This design was run with modified .lib files in place of the original ASAP7 PDK's. Gate delays, capacitances and power were changed (see the excerpt below), so these are not the results of the original ASAP7. The PDK's .lef, .gds and wire RC files are unchanged.

===== src/rtl/hotbit_if.sv =====
// hotbit_if: write-select request and strobe bundle for the hotbit decoder
interface hotbit_if #(parameter int N = 32);
  localparam int W = $clog2(N);
  logic [W-1:0] reg_wr_cod;
  logic         wr_en;
  logic         Outn [N-1:0];
  logic         wr_any;
  logic         cod_err;
  modport master (output reg_wr_cod, wr_en, input Outn, wr_any, cod_err);
  modport slave (input reg_wr_cod, wr_en, output Outn, wr_any, cod_err);
endinterface


===== src/rtl/hotbit.sv =====
// hotbit: registered one-hot write-strobe decoder for the register bank
module hotbit #(parameter int N = 32) (
  input logic clk,
  input logic rst_n,
  hotbit_if.slave bus
);
  localparam int W = $clog2(N);
  logic [N-1:0] out_d, out_q;
  logic any_d, any_q, err_d, err_q;
  always_comb begin
    for (int i = 0; i < N; i++) out_d[i] = bus.wr_en && (bus.reg_wr_cod == W'(i));
    any_d = |out_d;
    err_d = bus.wr_en && (32'(bus.reg_wr_cod) >= 32'(N));
  end
  always_ff @(posedge clk or negedge rst_n)
    if (!rst_n) {out_q, any_q, err_q} <= '0;
    else {out_q, any_q, err_q} <= {out_d, any_d, err_d};
  always_comb begin
    for (int i = 0; i < N; i++) bus.Outn[i] = out_q[i];
    bus.wr_any = any_q;
    bus.cod_err = err_q;
  end
endmodule


===== src/flat_wrapper.sv =====
// flat-port wrapper written by rule: the top's interface ports become plain ports
module hotbit_flat 
#(parameter int N = 32)
  (clk, rst_n, bus_reg_wr_cod, bus_wr_en, bus_Outn, bus_wr_any, bus_cod_err);
  hotbit_if #(.N(N)) bus_i ();
  input logic clk;
  input logic rst_n;
  input wire logic [$bits(bus_i.reg_wr_cod)-1:0] bus_reg_wr_cod;
  input wire logic [$bits(bus_i.wr_en)-1:0] bus_wr_en;
  output wire logic [$bits(bus_i.Outn)-1:0] bus_Outn;
  output wire logic [$bits(bus_i.wr_any)-1:0] bus_wr_any;
  output wire logic [$bits(bus_i.cod_err)-1:0] bus_cod_err;
  assign bus_i.reg_wr_cod = bus_reg_wr_cod;
  assign bus_i.wr_en = bus_wr_en;
  assign bus_Outn = {>>{bus_i.Outn}};
  assign bus_wr_any = bus_i.wr_any;
  assign bus_cod_err = bus_i.cod_err;
  hotbit #(.N(N)) u_core (.clk(clk), .rst_n(rst_n), .bus(bus_i));
endmodule

===== config.mk =====
export PLATFORM = asap7
export DESIGN_NAME = hotbit_flat
export DESIGN_NICKNAME = d
export VERILOG_FILES = /design/src/rtl/hotbit_if.sv /design/src/rtl/hotbit.sv /design/src/flat_wrapper.sv
export SDC_FILE = /design/constraint.sdc
export NUM_CORES = 1
export LEC_CHECK = 0
export BC_NLDM_LIB_FILES = /design/modified/asap7sc7p5t_AO_RVT_FF_nldm_211120.lib /design/modified/asap7sc7p5t_INVBUF_RVT_FF_nldm_220122.lib /design/modified/asap7sc7p5t_OA_RVT_FF_nldm_211120.lib /design/modified/asap7sc7p5t_SIMPLE_RVT_FF_nldm_211120.lib /design/modified/asap7sc7p5t_SEQ_RVT_FF_nldm_220123.lib
export BUFFER_PORTS_ARGS = -buffer_cell BUFx2_ASAP7_75t_R
export CORE_MARGIN = 2.5
export CORE_UTILIZATION = 52
export CORNER = BC
export CTS_CLUSTER_SIZE = 40
export DETAILED_ROUTE_END_ITERATION = 8
export PLACE_DENSITY = 0.8
export SLEW_MARGIN = 20
export SYNTH_ARGS = -nofsm -noshare
export SYNTH_HDL_FRONTEND = slang
export SYNTH_SLANG_ARGS = --single-unit

===== constraint.sdc =====
# times in ps, capacitances in fF
create_clock -name clk -period 145 [get_ports clk]
set_clock_uncertainty 20 [all_clocks]
set_input_delay 21.75 -clock clk [delete_from_list [all_inputs] [get_ports clk]]
set_output_delay 21.75 -clock clk [all_outputs]
set_load 2 [all_outputs]

===== asap7_excerpts/config.mk =====
# Some lines of asap7/config.mk
# The design's config.mk overrides what is set with ?=.
export DONT_USE_CELLS          = *x1p*_ASAP7* *xp*_ASAP7*
export DONT_USE_CELLS          += SDF* ICG*
export PLACE_DENSITY ?= 0.60
export MIN_ROUTING_LAYER       ?= M2
export MIN_CLK_ROUTING_LAYER   ?= M4
export MAX_ROUTING_LAYER       ?= M7

===== asap7_excerpts/tech.lef =====
# Some lines of asap7/lef/asap7_tech_1x_201209.lef
LAYER M1
  TYPE ROUTING ;
  DIRECTION VERTICAL ;
  PITCH 0.036 ;
  WIDTH 0.018 ;
END M1
LAYER M2
  TYPE ROUTING ;
  DIRECTION HORIZONTAL ;
  WIDTH 0.018 ;
  PITCH 0.045 0.036 ;
END M2
LAYER M3
  TYPE ROUTING ;
  DIRECTION VERTICAL ;
  PITCH 0.036 ;
  WIDTH 0.018 ;
END M3
LAYER M4
  TYPE ROUTING ;
  DIRECTION HORIZONTAL ;
  PITCH 0.048 ;
  WIDTH 0.024 ;
END M4
LAYER M5
  TYPE ROUTING ;
  DIRECTION VERTICAL ;
  PITCH 0.048 ;
  WIDTH 0.024 ;
END M5
LAYER M6
  TYPE ROUTING ;
  DIRECTION HORIZONTAL ;
  PITCH 0.064 ;
  WIDTH 0.032 ;
END M6
LAYER M7
  TYPE ROUTING ;
  DIRECTION VERTICAL ;
  PITCH 0.064 ;
  WIDTH 0.032 ;
  TYPE ROUTING ;
  DIRECTION VERTICAL ;
END M7
# Some lines of asap7/lef/asap7sc7p5t_28_R_1x_220121a.lef
SITE asap7sc7p5t
  CLASS CORE ;
  SIZE 0.054 BY 0.270 ;
END asap7sc7p5t

===== asap7_excerpts/setRC.tcl =====
# Some lines of asap7/setRC.tcl
# kohm/um and fF/um, for estimates until the routed wires are extracted.
set_layer_rc -layer M2 -resistance 4.62311E-02 -capacitance 1.84542E-01
set_layer_rc -layer M3 -resistance 3.63251E-02 -capacitance 1.53955E-01
set_layer_rc -layer M4 -resistance 2.03083E-02 -capacitance 1.89434E-01
set_layer_rc -layer M5 -resistance 1.93005E-02 -capacitance 1.71593E-01
set_layer_rc -layer M6 -resistance 1.18619E-02 -capacitance 1.76146E-01
set_layer_rc -layer M7 -resistance 1.25311E-02 -capacitance 1.47030E-01
set_wire_rc -signal -resistance 3.23151E-02 -capacitance 1.73323E-01
set_wire_rc -clock -resistance 5.13971E-02 -capacitance 1.44549E-01

===== asap7_excerpts/modified/cells.lib =====
/* modified .lib: these are not the original PDK's values */
/* Excerpt of the modified library that the flow read. Cells: for some kinds of gate, the type with
   the most instances after synthesis of run 1. Some cells of the worst setup path after layout of
   run 1 are included. Delay tables are given for some arcs of that path, cut to the rows and
   columns near its slews and loads. The other tables are samples, cut to their first index points.
   Units and nominal conditions, the same in each file, are given once. Everything else is left out.
   */
/* /design/modified/asap7sc7p5t_INVBUF_RVT_FF_nldm_220122.lib (modified) */
library (asap7sc7p5t_INVBUF_RVT_FF_nldm_211120) {
  delay_model : table_lookup;
  capacitive_load_unit (1,ff);
  leakage_power_unit : "1pW";
  time_unit : "1ps";
  voltage_unit : "1V";
  input_threshold_pct_fall : 50;
  input_threshold_pct_rise : 50;
  nom_voltage : 0.77;
  output_threshold_pct_fall : 50;
  output_threshold_pct_rise : 50;
  slew_lower_threshold_pct_fall : 10;
  slew_lower_threshold_pct_rise : 10;
  slew_upper_threshold_pct_fall : 90;
  slew_upper_threshold_pct_rise : 90;
  lu_table_template (delay_template_7x7_x1) {
    variable_1 : input_net_transition;
    variable_2 : total_output_net_capacitance;
  }
  power_lut_template (power_template_7x7_x1) {
    variable_1 : input_transition_time;
    variable_2 : total_output_net_capacitance;
  }
  cell (BUFx2_ASAP7_75t_R) {
    area : 0.0729;
    leakage_power () {
      value : 82.6297;
    }
    pin (Y) {
      direction : output;
      function : "A";
      timing () {
        related_pin : "A";
        timing_sense : positive_unate;
        timing_type : combinational;
        cell_rise (delay_template_7x7_x1) {
          index_1 ("5, 10, 20");
          index_2 ("1.44, 2.88");
          values ( \
            "12.7047, 14.9943", \
            "14.2312, 16.5151", \
            "16.9366, 19.2062" \
          );
        }
      }
    }
    pin (A) {
      direction : input;
      capacitance : 0.657828;
      rise_capacitance : 0.657828;
      fall_capacitance : 0.657445;
    }
  }
  cell (INVx1_ASAP7_75t_R) {
    area : 0.04374;
    leakage_power () {
      value : 27.3976;
    }
    pin (Y) {
      direction : output;
      function : "!A";
      timing () {
        related_pin : "A";
        timing_sense : negative_unate;
        timing_type : combinational;
        cell_rise (delay_template_7x7_x1) {
          index_1 ("10, 20");
          index_2 ("0.72, 1.44");
          values ( \
            "5.09206, 6.75476", \
            "6.68848, 8.89704" \
          );
        }
      }
      internal_power () {
        related_pin : "A";
        rise_power (power_template_7x7_x1) {
          index_1 ("5, 10");
          index_2 ("0.72, 1.44");
          values ( \
            "0.157675, 0.162391", \
            "0.151814, 0.154652" \
          );
        }
      }
    }
    pin (A) {
      direction : input;
      capacitance : 0.670042;
      rise_capacitance : 0.670004;
      fall_capacitance : 0.670042;
    }
  }
}
/* /design/modified/asap7sc7p5t_SIMPLE_RVT_FF_nldm_211120.lib (modified) */
library (asap7sc7p5t_SIMPLE_RVT_FF_nldm_250407) {
  lu_table_template (delay_template_7x7) {
    variable_1 : input_net_transition;
    variable_2 : total_output_net_capacitance;
  }
  power_lut_template (power_template_7x7) {
    variable_1 : input_transition_time;
    variable_2 : total_output_net_capacitance;
  }
  cell (AND2x2_ASAP7_75t_R) {
    area : 0.08748;
    cell_leakage_power : 80.4228;
    leakage_power () {
      value : 80.4228;
    }
    pin (Y) {
      direction : output;
      function : "(A * B)";
      timing () {
        related_pin : "A";
        timing_sense : positive_unate;
        timing_type : combinational;
        cell_rise (delay_template_7x7) {
          index_1 ("5, 10, 20");
          index_2 ("1.44, 2.88, 5.76");
          values ( \
            "13.7802, 16.1398, 20.2101", \
            "14.7, 17.0573, 21.1223", \
            "16.3415, 18.7114, 22.7883" \
          );
        }
      }
      internal_power () {
        related_pin : "B";
        rise_power (power_template_7x7) {
          index_1 ("5, 10, 20");
          index_2 ("1.44, 2.88");
          values ( \
            "0.681419, 0.704174", \
            "0.671116, 0.691006", \
            "0.658149, 0.670451" \
          );
        }
      }
    }
    pin (A) {
      direction : input;
      capacitance : 0.644701;
      rise_capacitance : 0.644701;
      fall_capacitance : 0.631829;
    }
    pin (B) {
      direction : input;
      capacitance : 0.657793;
      rise_capacitance : 0.656798;
      fall_capacitance : 0.657793;
    }
  }
  cell (NOR2x1_ASAP7_75t_R) {
    area : 0.08748;
    cell_leakage_power : 74.3141;
    leakage_power () {
      value : 74.3141;
    }
    pin (Y) {
      direction : output;
      function : "(!A * !B)";
      timing () {
        related_pin : "A";
        timing_sense : negative_unate;
        timing_type : combinational;
        cell_rise (delay_template_7x7) {
          index_1 ("5, 10, 20");
          index_2 ("0.72, 1.44");
          values ( \
            "4.87375, 6.23068", \
            "5.74918, 7.14942", \
            "6.87701, 8.54648" \
          );
        }
      }
    }
    pin (A) {
      direction : input;
      capacitance : 0.91513;
      rise_capacitance : 0.88431;
      fall_capacitance : 0.91513;
    }
    pin (B) {
      direction : input;
      capacitance : 0.92752;
      rise_capacitance : 0.92752;
      fall_capacitance : 0.925873;
    }
  }
  cell (TIEHIx1_ASAP7_75t_R) {
    area : 0.04374;
    cell_leakage_power : 1.50483;
    leakage_power () {
      value : 1.50483;
    }
    pin (H) {
      direction : output;
      function : "1";
    }
  }
}
/* /design/modified/asap7sc7p5t_SEQ_RVT_FF_nldm_220123.lib (modified) */
library (asap7sc7p5t_SEQ_RVT_FF_nldm_220123) {
  lu_table_template (delay_template_7x7) {
    variable_1 : input_net_transition;
    variable_2 : total_output_net_capacitance;
  }
  power_lut_template (passive_power_template_7x1) {
    variable_1 : input_transition_time;
  }
  cell (DFFASRHQNx1_ASAP7_75t_R) {
    area : 0.37908;
    leakage_power () {
      value : 219.272;
    }
    pin (QN) {
      direction : output;
      function : "IQN";
      timing () {
        related_pin : "CLK";
        timing_sense : non_unate;
        timing_type : rising_edge;
        cell_fall (delay_template_7x7) {
          index_1 ("20, 40, 80");
          index_2 ("0.72, 1.44");
          values ( \
            "29.0083, 31.7895", \
            "31.9549, 34.7337", \
            "35.8691, 38.6445" \
          );
        }
      }
    }
    pin (CLK) {
      direction : input;
      capacitance : 0.513215;
      rise_capacitance : 0.513215;
      fall_capacitance : 0.513017;
      internal_power () {
        when : "(!D * !RESETN * !SETN * !QN)";
        rise_power (passive_power_template_7x1) {
          index_1 ("5, 10, 20");
          values ( \
            "0.391365, 0.385702, 0.380217" \
          );
        }
      }
    }
    pin (D) {
      direction : input;
      capacitance : 0.635898;
      rise_capacitance : 0.635898;
      fall_capacitance : 0.632921;
    }
    pin (RESETN) {
      direction : input;
      capacitance : 0.818967;
      rise_capacitance : 0.818967;
      fall_capacitance : 0.816309;
    }
    pin (SETN) {
      direction : input;
      capacitance : 1.18775;
      rise_capacitance : 1.18535;
      fall_capacitance : 1.18775;
    }
    ff (IQN,IQNN) {
      clear : "!SETN";
      clocked_on : "CLK";
      next_state : "!D";
      preset : "!RESETN";
    }
  }
}

Results with the modified .lib:
== Use of the excerpt's cells after synthesis of run 1 ==
Cells by type
  INVx1: number 35, total area 1.531 um2
  DFFASRHQNx1: number 33, total area 12.510 um2
  AND2x2: number 15, total area 1.312 um2
  BUFx2: number 3, total area 0.219 um2
  NOR2x1: number 2, total area 0.175 um2
  TIEHIx1: number 1, total area 0.044 um2
  types not in the excerpt (11): number 32, total area 3.324 um2
  all cells: number 121, total area 19.114 um2

== Slew, load and delay along the final worst setup path of run 1 ==
Loads are pin plus wire capacitance. Wire resistance can move a delay away from a plain table lookup.
Start of the path
  path kind: register to output
  clock arrival at the launching flip-flop: 37.4 ps
Arcs
  DFFASRHQNx1: pins CLK to QN, edges rise to fall, input wire delay 0.0 ps, input transition 21.9 ps, load 1.07 fF, arc delay 30.6 ps, arrival at the output 68.0 ps
  INVx1: pins A to Y, edges fall to rise, input wire delay 0.1 ps, input transition 11.8 ps, load 0.76 fF, arc delay 5.5 ps, arrival at the output 73.6 ps
  BUFx2: pins A to Y, edges rise to rise, input wire delay 0.1 ps, input transition 6.3 ps, load 2.29 fF, arc delay 14.3 ps, arrival at the output 88.0 ps
At the end point
  arrival: 88.3 ps
  required time: 103.2 ps
  slack: 14.9 ps

Results with the modified .lib:
==> impl_metrics.ini, run 1 <==
[flow_run]
drv_cap = 0

[timing]
max_clock_freq_ghz = 7.687
rsz0062_at_grt = no
finalSetupViolCount = 0
report.final.hold_viol_count = 0
fin_crit_sh_pct = 89.72
slew-limit-headroom_pct = 70.27
tightestPinTransition_ps = 95.14
hold_slack_ps = 1.821
period_needed_ps = 130.1
tns_ps = 0
slew_viol_final = 0

[yosys]
synth_common_cells = 35 x INVx1, 33 x DFFASRHQNx1, 15 x AND2x2, 10 x AND4x1, 5 x AND3x1
synth_area_leader_cell = DFFASRHQNx1
synth-main-ff-cell = DFFASRHQNx1
yosysWarnings = 1
synth_most_common_cell = INVx1
yosys.area_share.simple_pct = 22.20
yosys.cell_types.count = 17
async_reset_ff_share_pct = 100.0
syn_area_um2 = 19.11
synth-xor-area-share_pct = 0
synth_comb_area_leader = simple AND/OR/NAND/NOR gates
synth.top_cell.area_share_pct = 65.45
synthTopCellsByArea = DFFASRHQNx1 65%, INVx1 8.0%, AND2x2 6.9%
synth-adder-area-share_pct = 0
ys_seq_area_share_pct = 65.45
synth_compound_area_share_pct = 0
syn_inst = 121
synth.avg_cell_area_um2 = 0.1580
ys_ff_latch = 33

[drt]
wl_m3_um = 206
first_iter_violations = 21
wl_m4_um = 54
wl_per_cell_um = 1.572
route.detailed.drc = 0
vias_per_cell = 5.070
drt-total-wl_um = 404
top_layer_used = M5
detail-route-antenna-nets = 0
first_pass_iters = 2
wl_m2_um = 120
vias = 1303

[clocking]
tritoncts = done
clkSlewWorstSetupHoldPaths_ps = 22
htreeDepth = 2
cts_setup_buffers = 0
clockRootBuffer = BUFx2
clockBufferDepth = 2
cts_buffers = 5
cts_sinks = 33

[die]
die_h_um = 11.06
start_util_pct = 56.24
fp.dieW_um = 11.06
row_count = 21
die_area_um2 = 122.4
io_pins = 42
core_um2 = 33.99

[critical_path]
crit_required_ps = 103
arrival_ps = 88
worst_setup_path_end_kind = output port
cp_max_fo = 1
path_class = reg -> out
cp-start-kind = register

[global_routing]
grt.overflow.total = 0
grt_max_degree = 30
grt_pass1_vias = 1247
grt_pass1_wl_um = 641
grt_use_total_pct = 4.191

[pwr]
p_leak_nw = 11.30
irDropWorstVdd_mv = 6.822
pwr_density_cell_nw_per_um2 = 22780

[layout]
postLayoutCellArea_um2 = 26.49
fin_util_pct = 77.95
drive_gt1_share_pct = 43.26
diodes = 0
finish.net_count = 222
fill_cells = 154
area_delta_synth_final_pct = 38.60

[outcome]
status = finished, final reports clean

[placed_design]
portBuffers = 40
place_congestion = 0.4914
place_area_um2 = 24.23
hpwl_um = 315.5

[worst_hold_path]
hold_class = in -> reg
[metrics by stage]
step           instances  setup slack [ps]  total power [mW]
6_report             257             14.91            0.6034
2_1_floorplan        153             28.01            0.2794
3_5_place_dp         231             13.13            0.2979
3_3_place_gp         231             15.26            0.2963
5_1_grt              257             9.827            0.6199
4_1_cts              256             13.53            0.6033
[cell families after synthesis]
| logic type | Yosys count |
|---|---|
| buffers and inverters | 43 |
| other | 2 |
| flip-flops | 33 |
| AND/OR/NAND/NOR | 43 |
[timing repair]
action,in CTS,in global routing
hold endpoints to repair,54,1
hold buffers,17,1
resized for setup,0,0
[final cells by class]
class	count	area, um2	area share, %
Multi-Input combinational cell	43	4.243	16.02
Inverter	37	1.677	6.329
Clock buffer	8	0.9477	3.577
Tie cell	34	1.487	5.614
Timing Repair Buffer	60	4.403	16.62
Tap cell	42	1.225	4.623
Sequential cell	33	12.51	47.22
[final timing paths]
| check | slack, ps | start | end | cells after the start |
|---|---|---|---|---|
| max in group asynchronous | 51 | rst_n | u_core.bus.Outn[16] | 4 |
| setup / recovery | 15 | u_core.bus.Outn[11] | bus_Outn[11] | 2 |
| hold / removal | 2 | bus_reg_wr_cod[2] | u_core.bus.Outn[31] | 3 |
| min in group asynchronous | 5 | rst_n | u_core.bus.Outn[20] | 3 |
[sequential cells by signal (all words and copies together) (netlist names)]
| signal | cells |
|---|---|
| u_core.bus.Outn | 32 |
| u_core.bus.wr_any | 1 |
[worst max-delay path, cell delays in order (launching register included)]
cell         delay [ps]
DFFASRHQNx1          31
INVx1                 5
BUFx2                14
[routing by layer]
| layer | global-route usage, % | up-vias |
|---|---|---|
| M7 | 0 | - |
| M6 | 0 | 0 |
| M5 | 1.533 | 0 |
| M4 | 3.168 | 26 |
| M3 | 8.892 | 93 |
| M2 | 6.943 | 672 |
| M1 | - | 512 |
[report_power, final]
group / internal, mW / switching, mW / total (mW)
clock: 0.185 / 0.116 / 0.301
sequential: 0.228 / 0.00112 / 0.229
combinational: 0.0273 / 0.0463 / 0.0736
total: 0.440 / 0.163 / 0.603
[cell usage in the layout, fill, tap and decap left out]
| master | n |
|---|---|
| BUFx2 | 63 |
| INVx1 | 35 |
| DFFASRHQNx1 | 33 |
| TIEHIx1 | 33 |
| AND2x2 | 15 |
| AND4x1 | 10 |
| AND3x1 | 5 |
| AND5x1 | 3 |
| AND4x2 | 3 |
| AND3x2 | 3 |
| NOR2x1 | 2 |
| INVx3 | 2 |
| BUFx8 | 2 |
| BUFx3 | 2 |
| AND2x4 | 1 |
| NOR2x2 | 1 |
| TIELOx1 | 1 |
| BUFx12 | 1 |
Power figures use the tool's default switching activity.
==> inputs of run 2 (changes only) <==
--- a/config.mk
+++ b/config.mk
@@ -6,7 +6,7 @@
 export NUM_CORES = 1
 export LEC_CHECK = 0
 export BC_NLDM_LIB_FILES = /design/modified/asap7sc7p5t_AO_RVT_FF_nldm_211120.lib /design/modified/asap7sc7p5t_INVBUF_RVT_FF_nldm_220122.lib /design/modified/asap7sc7p5t_OA_RVT_FF_nldm_211120.lib /design/modified/asap7sc7p5t_SIMPLE_RVT_FF_nldm_211120.lib /design/modified/asap7sc7p5t_SEQ_RVT_FF_nldm_220123.lib
-export BUFFER_PORTS_ARGS = -buffer_cell BUFx2_ASAP7_75t_R
+export BUFFER_PORTS_ARGS = -buffer_cell BUFx4_ASAP7_75t_R
 export CORE_MARGIN = 2.5
 export CORE_UTILIZATION = 52
 export CORNER = BC
Results with the modified .lib:
==> run 2 against run 1 <==
  * Core utilization increased by 2.5 points
  * Clock-buffer cell count did not move
  * First-iteration DRC count is 81% higher
  * Largest power group unchanged
  * Critical endpoint unchanged
==> impl_metrics.ini, run 2 (same netlist as run 1, synthesis figures left out) <==
[layout]
drive_gt1_share_pct = 42.18
area_delta_synth_final_pct = 43.10
finish.net_count = 218
layout_commonest_cell = BUFx4
finalNonFillerCells = 253
largest_reg_flops = 32
fill_cells = 161
final_cell_mix = 40 x BUFx4, 35 x INVx1, 33 x DFFASRHQNx1, 33 x TIEHIx1, 20 x BUFx2
diodes = 0

[pwr]
irDropWorstVdd_mv = 7.314
p_leak_nw = 12.51
pwr_density_cell_nw_per_um2 = 22130

[placed_design]
portBuffers = 40
place_congestion = 0.4806
hpwl_um = 303.7
dp.cells = 230

[clocking]
htreeDepth = 2
cts_sinks = 33
cts_setup_buffers = 0
tritoncts = done
clockBufferDepth = 2
clockRootBuffer = BUFx2
cts_buffers = 5
hold_buffers = 15
cts_resized = 0
clkSlewWorstSetupHoldPaths_ps = 23

[critical_path]
max_stage_delay_ps = 31
cp-start-kind = register
crit_family = flip-flops
crit_buf_inv = 2
worst_setup_path_end_kind = output port
path_cells = INVx1 > BUFx4
arrival_ps = 91
cp_slowest_cell = DFFASRHQNx1
cp_max_fo = 1
path_class = reg -> out
crit_required_ps = 103

[timing]
tns_ps = 0
slew-limit-headroom_pct = 67.61
rsz0062_at_grt = no
period_needed_ps = 132.7
slew_viol_final = 0
finalSetupViolCount = 0
report.final.hold_viol_count = 0
tightestPinTransition_ps = 103.7
max_clock_freq_ghz = 7.533
fin_crit_sh_pct = 91.55

[die]
fp.dieW_um = 11.06
core_um2 = 33.99
start_util_pct = 56.24
die_area_um2 = 122.4
io_pins = 42
row_count = 21
die_h_um = 11.06

[flow_run]
drv_cap = 0

[drt]
wl_m2_um = 125
detail-route-antenna-nets = 0
route.detailed.drc = 0
vias = 1290
vias_per_cell = 5.099
first_iter_violations = 38
wl_per_cell_um = 1.514
drt-total-wl_um = 383
wl_m4_um = 49
wl_m3_um = 190
first_pass_iters = 3

[global_routing]
grt.overflow.total = 0
grt_use_total_pct = 3.967
grt_pass1_vias = 1240
grt_max_degree = 34
grt_pass1_wl_um = 614

[worst_hold_path]
min_to = u_core.bus.Outn[31]
hold_class = in -> reg
hp-start = bus_reg_wr_cod[2]
holdPathStages = 3

[outcome]
status = finished, final reports clean
==> run 2: changes by cell type in the layout (fill, tap and decap cells not counted), sizes merged <==
| cell | previous run | this run |
|---|---|---|
| BUF | 68 | 64 |
==> run 2: worst max-delay path by stage <==
stage / startpoint / endpoint / depth (start not counted)
floorplan: bus_reg_wr_cod[2] / u_core.bus.Outn[11] / 4
global placement: bus_reg_wr_cod[2] / u_core.bus.Outn[3] / 4
detailed placement: bus_reg_wr_cod[3] / u_core.bus.Outn[7] / 4
CTS: u_core.bus.Outn[11] / bus_Outn[11] / 2
global route: u_core.bus.Outn[28] / bus_Outn[28] / 2
finish: u_core.bus.Outn[11] / bus_Outn[11] / 2
==> run 2: power by group <==
group | switching [mW] | leakage, nW | internal (mW)
combinational | 0.0449 | 7.99 | 0.0310
clock | 0.115 | 0.713 | 0.185
sequential | 0.00111 | 3.81 | 0.228
==> run 2: final cells by class <==
class | instances | area, um2 | share of cell area (%)
multi-input cells | 43 | 4.243 | 15.51
clock buffers | 8 | 0.9477 | 3.465
tie cells | 34 | 1.487 | 5.437
inverters | 37 | 1.677 | 6.130
well taps | 42 | 1.225 | 4.478
repair buffers | 56 | 5.263 | 19.24
flip-flops and latches | 33 | 12.51 | 45.74
==> run 2: tightest hold or removal path: cells and delay by family <==
family,cells,cell delay [ps]
buf+inv,2,33
simple gates,1,14
==> run 2: through the flow <==
step           total power, mW  hold slack, ps  setup WS [ps]  area (um2)  util, %
5_1_grt                 0.6215          0.6325          7.924       27.35    80.48
3_3_place_gp            0.3016           19.45          16.07       25.31    74.47
2_1_floorplan           0.2794          -10.25          28.01       20.51        -
3_5_place_dp            0.3027           19.91          14.76       25.31    74.47
4_1_cts                 0.6066          0.2372          11.11       27.35    80.48
6_report                0.6052           1.849          12.25       27.35    80.48
==> run 2: metal layers <==
| metal | vias to the layer above | part of all wire [%] | GRT usage [%] |
|---|---|---|---|
| M3 | 82 | 50 | 7.948 |
| M7 | - | 0 | 0 |
| M6 | 0 | 0 | 0 |
| M1 | 504 | - | - |
| M5 | 0 | 4.7 | 1.400 |
| M4 | 28 | 13 | 2.907 |
| M2 | 676 | 33 | 7.248 |
==> inputs of run 3 (changes only) <==
--- a/config.mk
+++ b/config.mk
@@ -12,7 +12,7 @@
 export CORNER = BC
 export CTS_CLUSTER_SIZE = 40
 export DETAILED_ROUTE_END_ITERATION = 8
-export PLACE_DENSITY = 0.8
+export PLACE_DENSITY = 0.83
 export SLEW_MARGIN = 20
 export SYNTH_ARGS = -nofsm -noshare
 export SYNTH_HDL_FRONTEND = slang
Results with the modified .lib:
==> run 3 against run 2 <==
  * Sequential share of layout area rose by 0.32 points
  * Highest routed layer unchanged
  * Clock-buffer cell count down 1
  * Non-clock buffer count rose by 1
  * Largest cell class unchanged
  * Critical endpoint is now bus_Outn[27]
  * Sequential power about the same
  * Clock power is 25% lower
  * Final cell count grew 0.40%
  * Die area unchanged
  * Worst hold slack got worse by 0.16 ps
  * Power is 12% lower
  * Largest power group is now sequential cells
  * Via count up 2.4%
==> impl_metrics.ini, run 3 (same netlist as run 1, synthesis figures left out) <==
[outcome]
status = finished, final reports clean

[die]
fp.dieW_um = 11.06
io_pins = 42
row_count = 21
die_area_um2 = 122.4
start_util_pct = 56.24
die_h_um = 11.06
core_um2 = 33.99

[pwr]
p_int_mw = 0.3660
clkPwrFrac_pct = 42.2
switchingPower_mw = 0.1643
total_power_mw = 0.5303
power.share.switching_pct = 30.98
power.share.combinational_pct = 14.7
p_leak_nw = 12.27
seq_power_share_pct = 43.2
pwr_density_cell_nw_per_um2 = 19520
irDropWorstVdd_mv = 6.028

[worst_hold_path]
hold_class = in -> reg
hp-start = bus_reg_wr_cod[3]

[clocking]
tritoncts = done
htreeDepth = 2
clockRootBuffer = BUFx2
clockBufferDepth = 2
cts_buffers = 5
cts_resized = 0
clkSlewWorstSetupHoldPaths_ps = 23
cts_sinks = 33

[layout]
layout_commonest_cell = BUFx4
finish.net_count = 219
largest_reg_flops = 32
diodes = 0
fin_util_pct = 79.92
drive_gt1_share_pct = 42.45
postLayoutCellArea_um2 = 27.16
fill_cells = 165
final_cell_mix = 40 x BUFx4, 35 x INVx1, 33 x DFFASRHQNx1, 33 x TIEHIx1, 22 x BUFx2
area_delta_synth_final_pct = 42.11

[timing]
slew_viol_final = 0
tns_ps = 0
period_needed_ps = 135.5
slew-limit-headroom_pct = 68.45
finalSetupViolCount = 0
report.final.hold_viol_count = 0
tightestPinTransition_ps = 101.0
rsz0062_at_grt = no
fin_crit_sh_pct = 93.44
max_clock_freq_ghz = 7.381
hold_slack_ps = 1.689

[global_routing]
grt_max_degree = 34
grt_use_total_pct = 4.435
grt.overflow.total = 0
grt_pass1_wl_um = 680
grt_pass1_vias = 1318

[drt]
first_pass_iters = 2
wl_m3_um = 238
wl_m4_um = 59
first_iter_violations = 57
route.detailed.drc = 0
detail-route-antenna-nets = 0
wl_per_cell_um = 1.689
vias = 1321
vias_per_cell = 5.201
drt-total-wl_um = 429
wl_m2_um = 112

[critical_path]
crit_required_ps = 103
arrival_ps = 94
cp-startpoint = u_core.bus.Outn[27]
max_stage_delay_ps = 30
path_class = reg -> out
worst_setup_path_end_kind = output port
cp_slowest_cell = DFFASRHQNx1
cp_max_fo = 1
path_cells = INVx1 > BUFx4
cp-start-kind = register

[placed_design]
portBuffers = 40
hpwl_um = 323.1
place_area_um2 = 25.31
place_congestion = 0.4755

[flow_run]
drv_cap = 0
==> run 3: power groups by stage <==
stage	Sequential, mW	Clock [mW]	Combinational, mW
floorplan	0.236	0	0.0431
global placement	0.236	0	0.0651
detailed placement	0.237	0	0.0665
CTS	0.229	0.224	0.0763
global route	0.229	0.234	0.0812
finish	0.229	0.224	0.0778
==> run 3: per-stage QoR <==
stage               setup WS [ps]  instances
floorplan                   28.01        153
global placement            16.16        230
detailed placement          14.33        230
CTS                         9.315        254
global route                6.525        254
finish                      9.516        254
==> run 3: area by class of cell <==
cell class	instances	area (um2)	area share (%)
multi-input cells	43	4.243	15.62
flip-flops and latches	33	12.51	46.05
inverters	37	1.677	6.173
clock inverters	1	0.07290	0.2684
tie cells	34	1.487	5.475
repair buffers	57	5.336	19.65
well taps	42	1.225	4.509
clock buffers	7	0.6124	2.254
==> run 3: final timing paths <==
| kind | to | cells past startpoint |
|---|---|---|
| worst max-delay path | bus_Outn[27] | 2 |
| worst min-delay path | u_core.bus.Outn[23] | 4 |
| max in group asynchronous | u_core.bus.Outn[21] | 3 |
| min in group asynchronous | u_core.bus.wr_any | 3 |
==> run 3: timing repair <==
| item | 4_1_cts | 5_1_grt |
|---|---|---|
| hold endpoints to repair | 54 | 0 |
| hold buffers | 16 | 0 |
| endpoints found under the setup margin | 0 | 0 |
| setup buffers | 0 | 0 |
==> run 3: worst max-delay path: cells and delay by family, from the launching register on <==
| kind | cells | cell delay, ps |
|---|---|---|
| flip-flops | 1 | 30 |
| buffers and inverters | 2 | 24 |
==> run 3: metal layers <==
layer,part of all wire (%),GRT usage [%]
M2,26,6.953
M3,55,9.886
M4,14,2.972
M5,4.7,1.833
M6,0,0
M7,0,0
